--- src/rtl/fpu_issue_sched_pkg.sv ---
// Shared FP opcode encoding for the FPU issue path.
package fpu_issue_sched_pkg;

    typedef enum logic [3:0] {
        SP_ADD    = 4'd0,
        SP_SUB    = 4'd1,
        SP_MUL    = 4'd2,
        SP_CMP_LT = 4'd3,
        SP_CMP_LE = 4'd4,
        SP_CMP_EQ = 4'd5,
        DP_ADD    = 4'd6,
        DP_SUB    = 4'd7,
        DP_MUL    = 4'd8,
        DP_CMP_LT = 4'd9,
        DP_CMP_LE = 4'd10,
        DP_CMP_EQ = 4'd11
    } opcode_t;

    // Compares additionally depend on an FCR source.
    function automatic logic is_cmp(opcode_t op);
        return (op == SP_CMP_LT) || (op == SP_CMP_LE) || (op == SP_CMP_EQ) ||
               (op == DP_CMP_LT) || (op == DP_CMP_LE) || (op == DP_CMP_EQ);
    endfunction

endpackage

--- src/rtl/fpu_issue_sched_if.sv ---
// Dispatch-side enqueue handshake and FPU-side start bus of the FP issue queue.
interface fpu_issue_sched_if
    import fpu_issue_sched_pkg::*;
#(
    parameter int unsigned LG_PRF_WIDTH = 4,
    parameter int unsigned LG_ROB_WIDTH = 4,
    parameter int unsigned LG_FCR_WIDTH = 4
);
    logic                    enq_val;
    logic                    enq_rdy;
    opcode_t                 enq_opcode;
    logic [LG_PRF_WIDTH-1:0] enq_src_a;
    logic [LG_PRF_WIDTH-1:0] enq_src_b;
    logic [LG_FCR_WIDTH-1:0] enq_fcr_src;
    logic [LG_PRF_WIDTH-1:0] enq_dst;
    logic [LG_FCR_WIDTH-1:0] enq_fcr_dst;
    logic [2:0]              enq_fcr_sel;
    logic [LG_ROB_WIDTH-1:0] enq_rob;

    logic                    iss_val;
    opcode_t                 iss_opcode;
    logic [LG_PRF_WIDTH-1:0] iss_src_a;
    logic [LG_PRF_WIDTH-1:0] iss_src_b;
    logic [LG_FCR_WIDTH-1:0] iss_fcr_src;
    logic [LG_PRF_WIDTH-1:0] iss_dst;
    logic [LG_FCR_WIDTH-1:0] iss_fcr_dst;
    logic [2:0]              iss_fcr_sel;
    logic [LG_ROB_WIDTH-1:0] iss_rob;

    modport master (
        output enq_val, enq_opcode, enq_src_a, enq_src_b, enq_fcr_src,
               enq_dst, enq_fcr_dst, enq_fcr_sel, enq_rob,
        input  enq_rdy,
        input  iss_val, iss_opcode, iss_src_a, iss_src_b, iss_fcr_src,
               iss_dst, iss_fcr_dst, iss_fcr_sel, iss_rob
    );

    modport slave (
        input  enq_val, enq_opcode, enq_src_a, enq_src_b, enq_fcr_src,
               enq_dst, enq_fcr_dst, enq_fcr_sel, enq_rob,
        output enq_rdy,
        output iss_val, iss_opcode, iss_src_a, iss_src_b, iss_fcr_src,
               iss_dst, iss_fcr_dst, iss_fcr_sel, iss_rob
    );

endinterface

--- src/rtl/fpu_issue_sched.sv ---
// Compacting age-ordered FP issue queue: holds renamed ops until operands are
// ready and starts the oldest ready one into the fixed-latency FPU each cycle.
module fpu_issue_sched
    import fpu_issue_sched_pkg::*;
#(
    parameter int unsigned N_ENTRIES    = 4,
    parameter int unsigned LG_PRF_WIDTH = 4,
    parameter int unsigned LG_ROB_WIDTH = 4,
    parameter int unsigned LG_FCR_WIDTH = 4
) (
    input  logic                           clk,
    input  logic                           reset,
    input  logic                           flush,
    input  logic [(2**LG_PRF_WIDTH)-1:0]   prf_rdy,
    input  logic [(2**LG_FCR_WIDTH)-1:0]   fcr_rdy,
    input  logic                           wb_block,
    output logic [$clog2(N_ENTRIES):0]     count,
    output logic                           empty,
    fpu_issue_sched_if.slave               ifc
);
    localparam int unsigned CNT_W = $clog2(N_ENTRIES) + 1;
    localparam int unsigned IDX_W = $clog2(N_ENTRIES);

    typedef struct packed {
        opcode_t                 opcode;
        logic [LG_PRF_WIDTH-1:0] src_a;
        logic [LG_PRF_WIDTH-1:0] src_b;
        logic [LG_FCR_WIDTH-1:0] fcr_src;
        logic [LG_PRF_WIDTH-1:0] dst;
        logic [LG_FCR_WIDTH-1:0] fcr_dst;
        logic [2:0]              fcr_sel;
        logic [LG_ROB_WIDTH-1:0] rob;
    } entry_t;

    entry_t               ent_q [N_ENTRIES];
    entry_t               ent_d [N_ENTRIES];
    logic [N_ENTRIES-1:0] vld_q;
    logic [N_ENTRIES-1:0] vld_d;
    logic [CNT_W-1:0]     count_q;
    logic [CNT_W-1:0]     count_d;
    logic [CNT_W-1:0]     wr_idx;
    logic [N_ENTRIES-1:0] rdy_c;
    logic [IDX_W-1:0]     sel;
    logic                 iss_fire;
    logic                 enq_fire;
    entry_t               enq_ent;

    // Per-entry readiness from the live register scoreboards.
    always_comb begin
        rdy_c = '0;
        for (int i = 0; i < int'(N_ENTRIES); i++) begin
            rdy_c[i] = vld_q[i]
                     & prf_rdy[ent_q[i].src_a]
                     & prf_rdy[ent_q[i].src_b]
                     & (~is_cmp(ent_q[i].opcode) | fcr_rdy[ent_q[i].fcr_src]);
        end
    end

    // Oldest ready entry wins: scan from the top so the lowest index sticks.
    always_comb begin
        sel = '0;
        for (int i = int'(N_ENTRIES) - 1; i >= 0; i--) begin
            if (rdy_c[i]) sel = IDX_W'(i);
        end
    end

    // Reset is treated like a flush so nothing escapes during it.
    assign iss_fire    = (|rdy_c) & ~wb_block & ~flush & ~reset;
    assign ifc.enq_rdy = (count_q < CNT_W'(N_ENTRIES));
    assign enq_fire    = ifc.enq_val & ifc.enq_rdy & ~flush;

    assign enq_ent = '{
        opcode:  ifc.enq_opcode,
        src_a:   ifc.enq_src_a,
        src_b:   ifc.enq_src_b,
        fcr_src: ifc.enq_fcr_src,
        dst:     ifc.enq_dst,
        fcr_dst: ifc.enq_fcr_dst,
        fcr_sel: ifc.enq_fcr_sel,
        rob:     ifc.enq_rob
    };

    assign ifc.iss_val     = iss_fire;
    assign ifc.iss_opcode  = ent_q[sel].opcode;
    assign ifc.iss_src_a   = ent_q[sel].src_a;
    assign ifc.iss_src_b   = ent_q[sel].src_b;
    assign ifc.iss_fcr_src = ent_q[sel].fcr_src;
    assign ifc.iss_dst     = ent_q[sel].dst;
    assign ifc.iss_fcr_dst = ent_q[sel].fcr_dst;
    assign ifc.iss_fcr_sel = ent_q[sel].fcr_sel;
    assign ifc.iss_rob     = ent_q[sel].rob;

    // Compaction above the issued slot, then the new op lands in the post-shift tail.
    always_comb begin
        ent_d   = ent_q;
        vld_d   = vld_q;
        wr_idx  = count_q - CNT_W'(iss_fire);
        count_d = count_q + CNT_W'(enq_fire) - CNT_W'(iss_fire);
        if (iss_fire) begin
            for (int i = 0; i < int'(N_ENTRIES) - 1; i++) begin
                if (i >= int'(sel)) begin
                    ent_d[i] = ent_q[i+1];
                    vld_d[i] = vld_q[i+1];
                end
            end
            vld_d[N_ENTRIES-1] = 1'b0;
        end
        if (enq_fire) begin
            for (int i = 0; i < int'(N_ENTRIES); i++) begin
                if (wr_idx == CNT_W'(i)) begin
                    ent_d[i] = enq_ent;
                    vld_d[i] = 1'b1;
                end
            end
        end
        if (flush) begin
            vld_d   = '0;
            count_d = '0;
        end
    end

    always_ff @(posedge clk) begin
        if (reset) begin
            vld_q   <= '0;
            count_q <= '0;
        end else begin
            vld_q   <= vld_d;
            count_q <= count_d;
        end
    end

    // Payload needs no reset; validity lives in vld_q.
    always_ff @(posedge clk) begin
        ent_q <= ent_d;
    end

    assign count = count_q;
    assign empty = (count_q == '0);

endmodule

--- src/flat_wrapper.sv ---
// flat-port wrapper written by rule: the top's interface ports become plain ports
module fpu_issue_sched_flat import fpu_issue_sched_pkg::*;
#(
    parameter int unsigned N_ENTRIES    = 4,
    parameter int unsigned LG_PRF_WIDTH = 4,
    parameter int unsigned LG_ROB_WIDTH = 4,
    parameter int unsigned LG_FCR_WIDTH = 4
)
  (clk, reset, flush, prf_rdy, fcr_rdy, wb_block, count, empty, ifc_enq_val, ifc_enq_opcode, ifc_enq_src_a, ifc_enq_src_b, ifc_enq_fcr_src, ifc_enq_dst, ifc_enq_fcr_dst, ifc_enq_fcr_sel, ifc_enq_rob, ifc_enq_rdy, ifc_iss_val, ifc_iss_opcode, ifc_iss_src_a, ifc_iss_src_b, ifc_iss_fcr_src, ifc_iss_dst, ifc_iss_fcr_dst, ifc_iss_fcr_sel, ifc_iss_rob);
  fpu_issue_sched_if #(.LG_PRF_WIDTH(LG_PRF_WIDTH), .LG_ROB_WIDTH(LG_ROB_WIDTH), .LG_FCR_WIDTH(LG_FCR_WIDTH)) ifc_i ();
  input  logic clk;
  input  logic reset;
  input  logic flush;
  input  logic [(2**LG_PRF_WIDTH)-1:0] prf_rdy;
  input  logic [(2**LG_FCR_WIDTH)-1:0] fcr_rdy;
  input  logic wb_block;
  output logic [$clog2(N_ENTRIES):0] count;
  output logic empty;
  input wire logic [$bits(ifc_i.enq_val)-1:0] ifc_enq_val;
  input wire logic [$bits(ifc_i.enq_opcode)-1:0] ifc_enq_opcode;
  input wire logic [$bits(ifc_i.enq_src_a)-1:0] ifc_enq_src_a;
  input wire logic [$bits(ifc_i.enq_src_b)-1:0] ifc_enq_src_b;
  input wire logic [$bits(ifc_i.enq_fcr_src)-1:0] ifc_enq_fcr_src;
  input wire logic [$bits(ifc_i.enq_dst)-1:0] ifc_enq_dst;
  input wire logic [$bits(ifc_i.enq_fcr_dst)-1:0] ifc_enq_fcr_dst;
  input wire logic [$bits(ifc_i.enq_fcr_sel)-1:0] ifc_enq_fcr_sel;
  input wire logic [$bits(ifc_i.enq_rob)-1:0] ifc_enq_rob;
  output wire logic [$bits(ifc_i.enq_rdy)-1:0] ifc_enq_rdy;
  output wire logic [$bits(ifc_i.iss_val)-1:0] ifc_iss_val;
  output wire logic [$bits(ifc_i.iss_opcode)-1:0] ifc_iss_opcode;
  output wire logic [$bits(ifc_i.iss_src_a)-1:0] ifc_iss_src_a;
  output wire logic [$bits(ifc_i.iss_src_b)-1:0] ifc_iss_src_b;
  output wire logic [$bits(ifc_i.iss_fcr_src)-1:0] ifc_iss_fcr_src;
  output wire logic [$bits(ifc_i.iss_dst)-1:0] ifc_iss_dst;
  output wire logic [$bits(ifc_i.iss_fcr_dst)-1:0] ifc_iss_fcr_dst;
  output wire logic [$bits(ifc_i.iss_fcr_sel)-1:0] ifc_iss_fcr_sel;
  output wire logic [$bits(ifc_i.iss_rob)-1:0] ifc_iss_rob;
  assign ifc_i.enq_val = ifc_enq_val;
  assign ifc_i.enq_opcode = ifc_enq_opcode;
  assign ifc_i.enq_src_a = ifc_enq_src_a;
  assign ifc_i.enq_src_b = ifc_enq_src_b;
  assign ifc_i.enq_fcr_src = ifc_enq_fcr_src;
  assign ifc_i.enq_dst = ifc_enq_dst;
  assign ifc_i.enq_fcr_dst = ifc_enq_fcr_dst;
  assign ifc_i.enq_fcr_sel = ifc_enq_fcr_sel;
  assign ifc_i.enq_rob = ifc_enq_rob;
  assign ifc_enq_rdy = ifc_i.enq_rdy;
  assign ifc_iss_val = ifc_i.iss_val;
  assign ifc_iss_opcode = ifc_i.iss_opcode;
  assign ifc_iss_src_a = ifc_i.iss_src_a;
  assign ifc_iss_src_b = ifc_i.iss_src_b;
  assign ifc_iss_fcr_src = ifc_i.iss_fcr_src;
  assign ifc_iss_dst = ifc_i.iss_dst;
  assign ifc_iss_fcr_dst = ifc_i.iss_fcr_dst;
  assign ifc_iss_fcr_sel = ifc_i.iss_fcr_sel;
  assign ifc_iss_rob = ifc_i.iss_rob;
  fpu_issue_sched #(.N_ENTRIES(N_ENTRIES), .LG_PRF_WIDTH(LG_PRF_WIDTH), .LG_ROB_WIDTH(LG_ROB_WIDTH), .LG_FCR_WIDTH(LG_FCR_WIDTH)) u_core (.clk(clk), .reset(reset), .flush(flush), .prf_rdy(prf_rdy), .fcr_rdy(fcr_rdy), .wb_block(wb_block), .count(count), .empty(empty), .ifc(ifc_i));
endmodule
--- config.mk ---
export PLATFORM = ihp-sg13g2
export DESIGN_NAME = fpu_issue_sched_flat
export DESIGN_NICKNAME = d
export VERILOG_FILES = /design/src/rtl/fpu_issue_sched_pkg.sv /design/src/rtl/fpu_issue_sched_if.sv /design/src/rtl/fpu_issue_sched.sv /design/src/flat_wrapper.sv
export SDC_FILE = /design/constraint.sdc
export NUM_CORES = 1
export LEC_CHECK = 0
export BUFFER_PORTS_ARGS = -buffer_cell sg13g2_buf_4
export CORE_UTILIZATION = 60
export DETAILED_ROUTE_END_ITERATION = 12
export GPL_ROUTABILITY_DRIVEN = 0
export PLACE_DENSITY_LB_ADDON = 0.25
export REMOVE_ABC_BUFFERS = 1
export SYNTH_ARGS = -nofsm -noshare
export SYNTH_HDL_FRONTEND = slang
export SYNTH_SLANG_ARGS = --single-unit
--- constraint.sdc ---
create_clock -name clk -period 3.21 [get_ports clk]
set_clock_uncertainty 0.15 [all_clocks]
set_input_delay 0.1605 -clock clk [delete_from_list [all_inputs] [get_ports clk]]
set_output_delay 0.1605 -clock clk [all_outputs]
set_load 0.05 [all_outputs]
Yosys cells after proc, flatten, opt, wreduce, memory -nomap -nowiden
Index checks and enable logic that the tools add are counted.

word-level totals
  input bits = 68
  output and inout bits = 37
  word-level logic and storage cells = 184
  bits in registers = 131

cells by class
  bitwise gates (word level) = 29
  reduce and logical (&&, ||, !) cells = 25
  equality and inequality tests = 27
  multiplexer cells = 49
  add/sub/neg operators = 3
  $lt $le $gt $ge = 17

operators with widths
  cell                                                               number
  two-way mux 31 bit                                                 9
  two-way mux 124 bit                                                1
  two-way mux 93 bit                                                 1
  binary-select mux 31 bit (select 2 bit)                            1
  less-than comparator 4 x 5 -> 1 bit (second input constant)        12
  binary-select mux 1 bit (select 4 bit)                             12
  equality test 4 bit (second input constant)                        12
  equality test 4 x 3 -> 1 bit (second input constant)               8
  logical OR 1 bit                                                   20
  two-way mux 1 bit                                                  19
  bitwise AND 1 bit                                                  17
  equality test 4 x 2 -> 1 bit (second input constant)               4
  two-way mux 2 bit                                                  4
  two-way mux 4 bit                                                  2
  NOT 1 bit                                                          7
  equality test 3 x 2 -> 1 bit (second input constant)               2
  logical NOT 3 bit                                                  2
  subtractor 3 x 1 -> 3 bit                                          2
  greater-or-equal comparator 1 x 2 -> 1 bit (first input constant)  2
  OR 1 bit                                                           4
  OR reduction 4 bit                                                 1
  adder 3 x 1 -> 3 bit                                               1
  equality test 3 x 1 -> 1 bit (second input constant)               1
  greater-or-equal comparator 3 bit (second input constant)          1
  5 further kinds                                                    5

Longest topological paths before layout
Gate-level depths: netlist (run 1).

  depth in word-level cells = 18
  depth in mapped cells = 14
  gate-level depth less buffers = 9

Worst setup path after synthesis (run 1)
Ideal clock, no wire load.

  path type = reg-to-output
  from = register u_core.ent_q[78] (netlist name)
  to = output ifc_iss_opcode[0]
  cell stages (with the launch flop) = 11
  arrival time = 1.774 ns
  data required time = 2.899 ns
  setup slack = 1.125 ns
  cell sequence = dfrbpq_1 -> buf_16 -> mux2_1 -> mux4_1 -> a22oi_1 -> a221oi_1 -> a21oi_2 -> nor2b_1 -> buf_4 -> buf_4 -> mux4_1

between the ends
  word-level cells in the longest chain between the ends = 10

ends and longest elaborated chain
  element                                                line                    RTL
  start: declaration                                     fpu_issue_sched.sv:35   entry_t ent_q [N_ENTRIES];
  start signal: assignment                               fpu_issue_sched.sv:134  ent_q <= ent_d;
  binary-select mux 1 bit (select 4 bit)                 fpu_issue_sched.sv:55   & (~is_cmp(ent_q[i].opcode) | fcr_rdy[ent_q[i].fcr_src]);
  two-way mux 1 bit (implied by the code)                fpu_issue_sched.sv:55
  OR 1 bit                                               fpu_issue_sched.sv:55
  bitwise AND 1 bit                                      fpu_issue_sched.sv:55
  two-way mux 2 bit (2 in a row)                         fpu_issue_sched.sv:63   if (rdy_c[i]) sel = IDX_W'(i);
  NOT 2 -> 3 bit (implied by the code)                   fpu_issue_sched.sv:84   assign ifc.iss_opcode = ent_q[sel].opcode;
  binary-select mux 31 bit (select 2 bit)                fpu_issue_sched.sv:84
  two-way mux 31 bit (implied by the code) (2 in a row)  fpu_issue_sched.sv:84
  end: declaration                                       flat_wrapper.sv:30      output wire logic [$bits(ifc_i.iss_opcode)-1:0] ifc_iss_opcode;

Every way passes these cells. The select of a mux whose other input is x is not followed.

Worst setup path in the final report (run 1)
  from = register u_core.ent_q[111] (netlist name)
  to = output ifc_iss_fcr_dst[3]

between the ends
  word-level cells in the longest chain between the ends = 9

ends and longest elaborated chain
  element                                  line                   RTL
  binary-select mux 1 bit (select 4 bit)   fpu_issue_sched.sv:55
  two-way mux 1 bit (implied by the code)  fpu_issue_sched.sv:55
  OR 1 bit                                 fpu_issue_sched.sv:55
  bitwise AND 1 bit                        fpu_issue_sched.sv:55
  two-way mux 2 bit                        fpu_issue_sched.sv:63
  NOT 2 -> 3 bit (implied by the code)     fpu_issue_sched.sv:89  assign ifc.iss_fcr_dst = ent_q[sel].fcr_dst;
  binary-select mux 31 bit (select 2 bit)  fpu_issue_sched.sv:89
  two-way mux 31 bit (2 in a row)          n/a
  end: declaration                         flat_wrapper.sv:35     output wire logic [$bits(ifc_i.iss_fcr_dst)-1:0] ifc_iss_fcr_dst;

Every way passes these cells. The select of a mux whose other input is x is not followed.

==> impl_metrics.json, run 1 <==
{
  "ant_nets": 0,
  "taps": 0,
  "muxShareOfSynthArea_pct": 44.66,
  "ios": 105,
  "holdCritPathClass": "in -> reg",
  "cts_resized": 0,
  "h-tree-depth": 5,
  "synth_flop_cell": "dfrbpq_1",
  "root_buffer": "buf_8",
  "cts.path.max_buffers": 3,
  "pre_cts_ws_ns": 0.5914,
  "track_usage_pct": 10.98,
  "post-dp-hpwl_um": 24140,
  "holdBufCountCts": 33,
  "num_vias": 6219,
  "layout_common_cells": "mux2_1, dfrbpq_1, tiehi, buf_4, mux4_1",
  "drcViolationCount": 0,
  "synth.area.top_cells": "dfrbpq_1, mux2_1, mux4_1",
  "synth_comb_area_leader": "multiplexers",
  "first_iter_violations": 336,
  "drive_gt1_share_pct": 17.22,
  "dr.pass1.iters": 6,
  "start_kind": "register",
  "worst_slew_pin_slew_ns": 0.5135,
  "crit_type": "reg -> out",
  "postCtsSetupBuffers": 0,
  "wirelength_um": 32370,
  "synth-simple-area-share_pct": 4.223,
  "synth-compound-area-share_pct": 2.555,
  "max-vdd-ir-drop_mv": 4.233,
  "post_dp_cell_area_um2": 17890,
  "clock-sinks": 131,
  "nets": 1031,
  "grt_max_degree": 17,
  "die_width_um": 201.0,
  "grt_pass1_wl_um": 50230,
  "die_h_um": 201.0,
  "crit_path_end_kind": "primary output",
  "min_period_ns": 3.009,
  "setup_viol": 0,
  "dieArea_um2": 40420,
  "yosysTopAreaCell": "dfrbpq_1",
  "nFillCells": 1044,
  "fmax_mhz": 332.4,
  "hold_viol": 0,
  "maxCapViolations": 0,
  "critPathRequiredTime_ns": 2.90,
  "final_core_util_pct": 74.12,
  "fin_area_um2": 19950,
  "vias_per_cell": 6.451,
  "area_growth_pct": 20.60,
  "cts_tree": "built",
  "port_buffers": 104,
  "min_period_over_period_pct": 93.73,
  "ys_seq_elements": 131,
  "slowest_delay_ns": 0.46,
  "worst_ep_arrival_time_ns": 2.70,
  "coreArea_um2": 26920,
  "diodes": 0,
  "critPathMaxFanout": 8,
  "ys.warnings.count": 1,
  "synthXorXnorAreaFrac_pct": 0.08775,
  "rows": 43,
  "relSlewSlack_pct": 79.52,
  "grt_pass1_vias": 6804,
  "clock_latency_ns": 0.37,
  "use_metal4_pct": 0.4646,
  "crit_slowest_cell": "nand2b_1",
  "leakage_nw": 617.9,
  "grt_use_metal2_pct": 27.06,
  "syn-instance-count": 687,
  "cts_inserted_buffers": 49,
  "tns_ns": 0,
  "clkSlewWorstSetupHoldPaths_ns": 0.02,
  "power_density_nw_per_um2": 286.7,
  "synth_top_area_share_pct": 38.80,
  "overflow": 0,
  "timing.hold.ws_ns": 0.05114,
  "rsz0062_at_grt": "false",
  "synth_area_per_cell_um2": 24.08,
  "status": "complete, but fails checks",
  "layout_commonest_cell": "mux2_1",
  "antenna_found_initial": 0,
  "crit_chain": "buf_1, mux2_1, mux4_1, inv_1, a221oi_1, a21oi_2, nand2b_1, buf_2, mux4_1, buf_4",
  "busiest_layer": "Metal2",
  "layout_setup_ws_ns": 0.2011,
  "seq_area_frac_synth_pct": 38.80,
  "grtUsagemetal3_pct": 17.40,
  "start_util_pct": 61.46,
  "syn-cell-area_um2": 16540,
  "cpMostUsedCell": "mux4_1",
  "avgRoutedWirePerCell_um": 33.57,
  "yosysUniqueCellTypes": 37,
  "failed_checks": "fanout limit",
  "final_max_slew_viol_count": 0,
  "drv_fanout": 1
}
## sequential cells by signal, summed over array words and instances (netlist names)
name / count
u_core.count: 3
u_core.vld_q: 4
u_core.ent_q: 124
## metal layers
layer | part of all wire, % | vias to the layer above | wire length [um]
Metal5 | 0 | - | 0
Metal4 | 3.3 | 0 | 1054
Metal3 | 45 | 166 | 14420
Metal2 | 52 | 2906 | 16900
Metal1 | - | 3147 | -
## where the power goes
part           switching (mW)  internal [mW]  total [mW]
clock network           0.630           1.48        2.11
registers               0.169           2.48        2.65
logic                   0.374          0.587       0.961
total                    1.17           4.55        5.72
## cell families (layout without fill, tap and decap cells)
logic type,count (synthesis),after routing
muxes,328,328
DFF,131,131
buffers and inverters,112,259
and+or+nand+nor,74,74
AOI/OAI and AO/OA,40,40
other,1,131
xor gates and xnor gates,1,1
## synth_stat cells, types with 4 or more instances
master and n:
buf_1 22, a21oi_1 9, buf_2 28, or2_1 5, inv_1 20, buf_8 13, nand2b_1 9, mux4_1 72
nand2_1 16, buf_16 11, buf_4 17, a22oi_1 4, nor3_1 5, mux2_1 256, dfrbpq_1 131, o21ai_1 16
nand3b_1 4, nor2b_1 7, nor2_1 9, a21o_1 4
## cell type report
| class | count | area (um^2) | share of cell area (%) |
|---|---|---|---|
| sequential | 131 | 6418 | 32.17 |
| inverter | 21 | 127.0 | 0.6367 |
| clock buffer | 49 | 1504 | 7.540 |
| timing repair buffer | 186 | 2410 | 12.08 |
| multi-input combinational | 443 | 8524 | 42.73 |
| clock inverter | 3 | 16.33 | 0.08186 |
| tie | 131 | 950.7 | 4.766 |
## path summary, 6_finish.rpt
path                     start                  to  slack (ns)  cells after the start
max          u_core.ent_q[111]  ifc_iss_fcr_dst[3]        0.20                     10
max reg2reg  u_core.ent_q[111]   u_core.ent_q[100]        0.61                     11
min                      flush     u_core.count[0]        0.05                      4
min reg2reg    u_core.vld_q[0]     u_core.vld_q[0]        0.17                      2
## through the flow
stage	std cells	power, mW
2_1_floorplan	726	3.295
3_3_place_gp	879	3.560
3_5_place_dp	879	3.591
4_1_cts	964	5.726
5_1_grt	964	5.899
6_report	964	5.720
## worst max-delay path, delay by kind of cell (launching register included)
kind                   cells  cell delay (ns)
DFF                        1             0.26
and+or+nand+nor            1             0.46
AOI/OAI and AO/OA          2             0.28
buffers and inverters      4             0.65
muxes                      3             0.66
No activity file was read; power rests on OpenSTA's default activity.
==> run 2: changes to the inputs <==
- CELL_PAD_IN_SITES_DETAIL_PLACEMENT: default -> 1
- CELL_PAD_IN_SITES_GLOBAL_PLACEMENT: default -> 1
- CORE_UTILIZATION: 60 -> 55
- SKIP_CTS_REPAIR_TIMING: default -> 1
==> impl_metrics.json, run 2 (synthesized netlist as in run 1, its figures left out) <==
{
  "status": "complete, but fails checks",
  "failed_checks": "fanout limit",
  "antenna_found_initial": 0,
  "power_density_nw_per_um2": 288.9,
  "min_period_ns": 3.013,
  "reg2reg_from": "u_core.ent_q[111]",
  "min_from": "flush",
  "vias_per_cell": 6.723,
  "rsz0062_at_grt": "false",
  "grt_pass1_wl_um": 55940,
  "port_buffers": 104,
  "reg2reg_slack_ns": 0.50,
  "regMostFlops": "u_core.ent_q",
  "dieArea_um2": 43440,
  "setup_viol": 0,
  "h-tree-depth": 5,
  "start_util_pct": 56.28,
  "cts_inserted_buffers": 49,
  "drv_fanout": 1,
  "first_iter_violations": 315,
  "drcViolationCount": 0,
  "layout_commonest_cell": "mux2_1",
  "ant_nets": 0,
  "clkSlewWorstSetupHoldPaths_ns": 0.02,
  "crit_slowest_cell": "nand2b_1",
  "post-dp-hpwl_um": 26470,
  "nets": 1030,
  "start_kind": "register",
  "die_h_um": 208.4,
  "r2r-end": "u_core.ent_q[41]",
  "layout_common_cells": "mux2_1, dfrbpq_1, tiehi, buf_4, mux4_1",
  "max-vdd-ir-drop_mv": 5.649,
  "critPathBufInv": 4,
  "die_width_um": 208.4,
  "diodes": 0,
  "rows": 45,
  "relSlewSlack_pct": 79.28,
  "grt_max_degree": 17,
  "holdCritPathClass": "in -> reg",
  "clock-sinks": 131,
  "crit_type": "reg -> out",
  "slowest_delay_ns": 0.35,
  "crit_chain": "buf_1, mux2_1, mux4_1, inv_1, a221oi_1, a21oi_2, nand2b_1, buf_4, mux4_1, buf_4",
  "layoutNonFillerInstCount": 963,
  "overflow": 0,
  "hold_depth": 4,
  "final_max_slew_viol_count": 0,
  "worst_slew_pin_slew_ns": 0.5195,
  "min_to": "u_core.count[0]",
  "hold_viol": 0,
  "cts_tree": "built",
  "worst_ep_arrival_time_ns": 2.70,
  "critPathMaxFanout": 8,
  "root_buffer": "buf_8",
  "leakage_nw": 667.3,
  "fin_area_um2": 19960,
  "final_core_util_pct": 67.90,
  "track_usage_pct": 11.56,
  "tns_ns": 0,
  "num_vias": 6474,
  "drive_gt1_share_pct": 17.45,
  "cp-startpoint": "u_core.ent_q[111]",
  "crit_path_end_kind": "primary output",
  "largest_reg_flops": 124,
  "critPathTopFamily": "buffers and inverters",
  "cts.path.max_buffers": 3,
  "critPathRequiredTime_ns": 2.90,
  "taps": 0,
  "coreArea_um2": 29390,
  "min_period_over_period_pct": 93.86,
  "r2r_cells": 11,
  "ios": 105,
  "avgRoutedWirePerCell_um": 39.18,
  "fmax_mhz": 331.9,
  "dp.cells": 878,
  "grt_pass1_vias": 6950,
  "area_growth_pct": 20.64,
  "wirelength_um": 37730,
  "maxCapViolations": 0,
  "clock_latency_ns": 0.37,
  "post_dp_cell_area_um2": 17900,
  "dr.pass1.iters": 4
}
## run 2: metrics by stage
stage | setup WS [ns] | power, mW | hold WS, ns
global route | 0.03848 | 5.936 | 0.04822
global placement | 0.6128 | 3.573 | 0.1569
detailed placement | 0.5589 | 3.606 | 0.1620
finish | 0.1971 | 5.765 | 0.06092
CTS | 0.2005 | 5.733 | -0.1819
floorplan | 0.2638 | 3.295 | 0.1320
## run 2: power breakdown
part	internal, mW	switching, mW	total [mW]
combinational	0.587	0.402	0.990
sequential	2.48	0.179	2.66
clock	1.48	0.635	2.11
## run 2: cell type report
type | count | area, um^2
inverter | 21 | 127.0
clock inverter | 3 | 16.33
sequential | 131 | 6418
timing repair buffer | 185 | 2417
fill | 1588 | 9437
multi-input combinational | 443 | 8524
clock buffer | 49 | 1504
tie | 131 | 950.7
## run 2: worst max path at each step
stage                         endpoint  slack, ns  cells after the start
floorplan               ifc_iss_dst[0]       0.26                      8
global placement      u_core.ent_q[74]       0.61                     11
detailed placement    u_core.ent_q[32]       0.56                     11
CTS                 ifc_iss_fcr_dst[2]       0.20                     10
global route            ifc_iss_rob[3]       0.04                     10
finish                  ifc_iss_dst[2]       0.20                     10
## run 2: worst reg2reg max path, stage by stage, from the launching register on
cell,delay (ns)
dfrbpq_1,0.26
buf_1,0.21
mux2_1,0.15
mux4_1,0.18
inv_1,0.04
a221oi_1,0.29
a21oi_2,0.19
a21o_2,0.23
inv_8,0.05
mux2_1,0.28
buf_1,0.33
mux2_1,0.23
## run 2: per-layer routing
layer   track usage, %  wire length (um)
Metal5               0                28
Metal4          0.7256              1175
Metal3           18.29             16560
Metal2           28.29             19970
==> run 3: changes to the inputs <==
--- a/config.mk
+++ b/config.mk
@@ -18,2 +18,3 @@
 export SYNTH_HDL_FRONTEND = slang
 export SYNTH_SLANG_ARGS = --single-unit
+export TNS_END_PERCENT = 10
--- a/constraint.sdc
+++ b/constraint.sdc
@@ -3,3 +3,3 @@
 set_input_delay 0.1605 -clock clk [delete_from_list [all_inputs] [get_ports clk]]
 set_output_delay 0.1605 -clock clk [all_outputs]
-set_load 0.05 [all_outputs]
+set_load 0.005 [all_outputs]
==> impl_metrics.json, run 3 (synthesized netlist as in run 1, its figures left out) <==
{
  "status": "complete, but fails checks",
  "failed_checks": "fanout limit",
  "regMostFlops": "u_core.ent_q",
  "rsz0062_at_grt": "false",
  "max-vdd-ir-drop_mv": 5.244,
  "worst_ep_arrival_time_ns": 2.58,
  "avgRoutedWirePerCell_um": 37.52,
  "clkSlewWorstSetupHoldPaths_ns": 0.02,
  "nets": 1036,
  "crit_chain": "buf_1, mux2_1, mux4_1, inv_1, a221oi_1, a21oi_2, nand2b_1, buf_8, mux4_1, buf_4",
  "grt_max_degree": 17,
  "die_width_um": 208.4,
  "start_util_pct": 56.28,
  "power_frac_seq_pct": 47.2,
  "r2r-end": "u_core.ent_q[73]",
  "track_usage_pct": 11.13,
  "clockPowerShare_pct": 37.4,
  "overflow": 0,
  "crit_path_end_kind": "primary output",
  "antenna_found_initial": 0,
  "root_buffer": "buf_8",
  "reg2reg_slack_ns": 0.47,
  "first_iter_violations": 311,
  "hold_viol": 0,
  "cts.path.max_buffers": 3,
  "critPathBufInv": 4,
  "coreArea_um2": 29390,
  "clock-sinks": 131,
  "nFillCells": 1590,
  "min_period_ns": 2.886,
  "relSlewSlack_pct": 80.38,
  "hold_depth": 5,
  "fmax_mhz": 346.5,
  "taps": 0,
  "post-dp-hpwl_um": 26340,
  "swShare_pct": 19.30,
  "rows": 45,
  "start_kind": "register",
  "min_from": "ifc_enq_val",
  "layout_commonest_cell": "mux2_1",
  "grt_pass1_wl_um": 54440,
  "setup_viol": 0,
  "wirelength_um": 36360,
  "power_density_nw_per_um2": 281.0,
  "cpMostUsedCell": "mux4_1",
  "reg2reg_from": "u_core.ent_q[111]",
  "largest_reg_flops": 124,
  "slowest_delay_ns": 0.37,
  "vias_per_cell": 6.626,
  "min_period_over_period_pct": 89.91,
  "ios": 105,
  "timing.hold.ws_ns": 0.06830,
  "tns_ns": 0,
  "critPathTopFamily": "multiplexers",
  "maxCapViolations": 0,
  "critPathMaxFanout": 8,
  "dr.pass1.iters": 4,
  "leakage_nw": 663.7,
  "final_max_slew_viol_count": 0,
  "grt_pass1_vias": 6939,
  "die_h_um": 208.4,
  "worst_slew_pin_slew_ns": 0.4918,
  "r2r_cells": 12,
  "p_int_mw": 4.547,
  "layout_common_cells": "mux2_1, dfrbpq_1, tiehi, buf_4, mux4_1",
  "pwr-share-comb_pct": 15.4,
  "dieArea_um2": 43440,
  "num_vias": 6421,
  "crit_slowest_cell": "nand2b_1",
  "p_switching_mw": 1.088,
  "drv_fanout": 1,
  "min_to": "u_core.count[0]",
  "drcViolationCount": 0,
  "holdCritPathClass": "in -> reg",
  "cts_tree": "built",
  "drive_gt1_share_pct": 18.06,
  "cts_inserted_buffers": 49,
  "h-tree-depth": 5,
  "critPathRequiredTime_ns": 2.90,
  "area_growth_pct": 21.21,
  "ant_nets": 0,
  "crit_type": "reg -> out",
  "clock_latency_ns": 0.37,
  "port_buffers": 104,
  "diodes": 0,
  "critical_path_depth": 10
}
run 3: worst max-delay path by stage:
stage / endpoint / start
after floorplan: ifc_iss_dst[0] / u_core.ent_q[51]
after global placement: ifc_iss_fcr_src[2] / u_core.ent_q[51]
after detailed placement: u_core.ent_q[70] / u_core.ent_q[111]
after CTS: ifc_iss_fcr_src[2] / u_core.ent_q[51]
after global routing: ifc_iss_fcr_dst[3] / u_core.ent_q[111]
final: ifc_iss_dst[0] / u_core.ent_q[111]
run 3: metrics by stage:
step | instances | util (%) | cell area (um^2) | setup slack (ns) | total power [mW]
3_3_place_gp | 881 | 61.08 | 17950 | 0.5751 | 3.455
2_1_floorplan | 726 | - | 16020 | 0.3947 | 3.179
5_1_grt | 969 | 68.22 | 20050 | 0.1326 | 5.803
6_report | 969 | 68.22 | 20050 | 0.3239 | 5.635
4_1_cts | 933 | 66.25 | 19470 | 0.09363 | 5.613
3_5_place_dp | 881 | 61.08 | 17950 | 0.4936 | 3.495
run 3: area by class of cell:
| cell class | count | area (um^2) | share of cell area [%] |
|---|---|---|---|
| Multi-Input combinational cell | 443 | 8524 | 42.51 |
| Sequential cell | 131 | 6418 | 32.01 |
| Timing Repair Buffer | 191 | 2511 | 12.52 |
| Clock buffer | 49 | 1504 | 7.502 |
| Tie cell | 131 | 950.7 | 4.742 |
| Inverter | 21 | 127.0 | 0.6334 |
| Clock inverter | 3 | 16.33 | 0.08144 |
run 3: power by group through the flow:
stage	Sequential (mW)	Combinational, mW	Clock (mW)
finish	2.66	0.867	2.11
global route	2.68	0.928	2.19
CTS	2.66	0.840	2.11
detailed placement	2.67	0.825	0
global placement	2.66	0.799	0
floorplan	2.62	0.563	0
run 3: per-layer routing:
metal / wire (um) / part of all wire (%) / up-vias / global-route usage [%]
Metal3: 15640 / 43 / 172 / 17.35
Metal2: 19290 / 53 / 3075 / 28.02
Metal1: - / - / 3168 / -
Metal4: 1378 / 3.8 / 6 / 0.2657
Metal5: 51 / 0.14 / - / 0
run 3: tightest hold or removal path, stage by stage:
cell    delay, ns
buf_4        0.06
inv_1        0.03
nor3_1       0.10
nor2_1       0.08
mux2_1       0.10
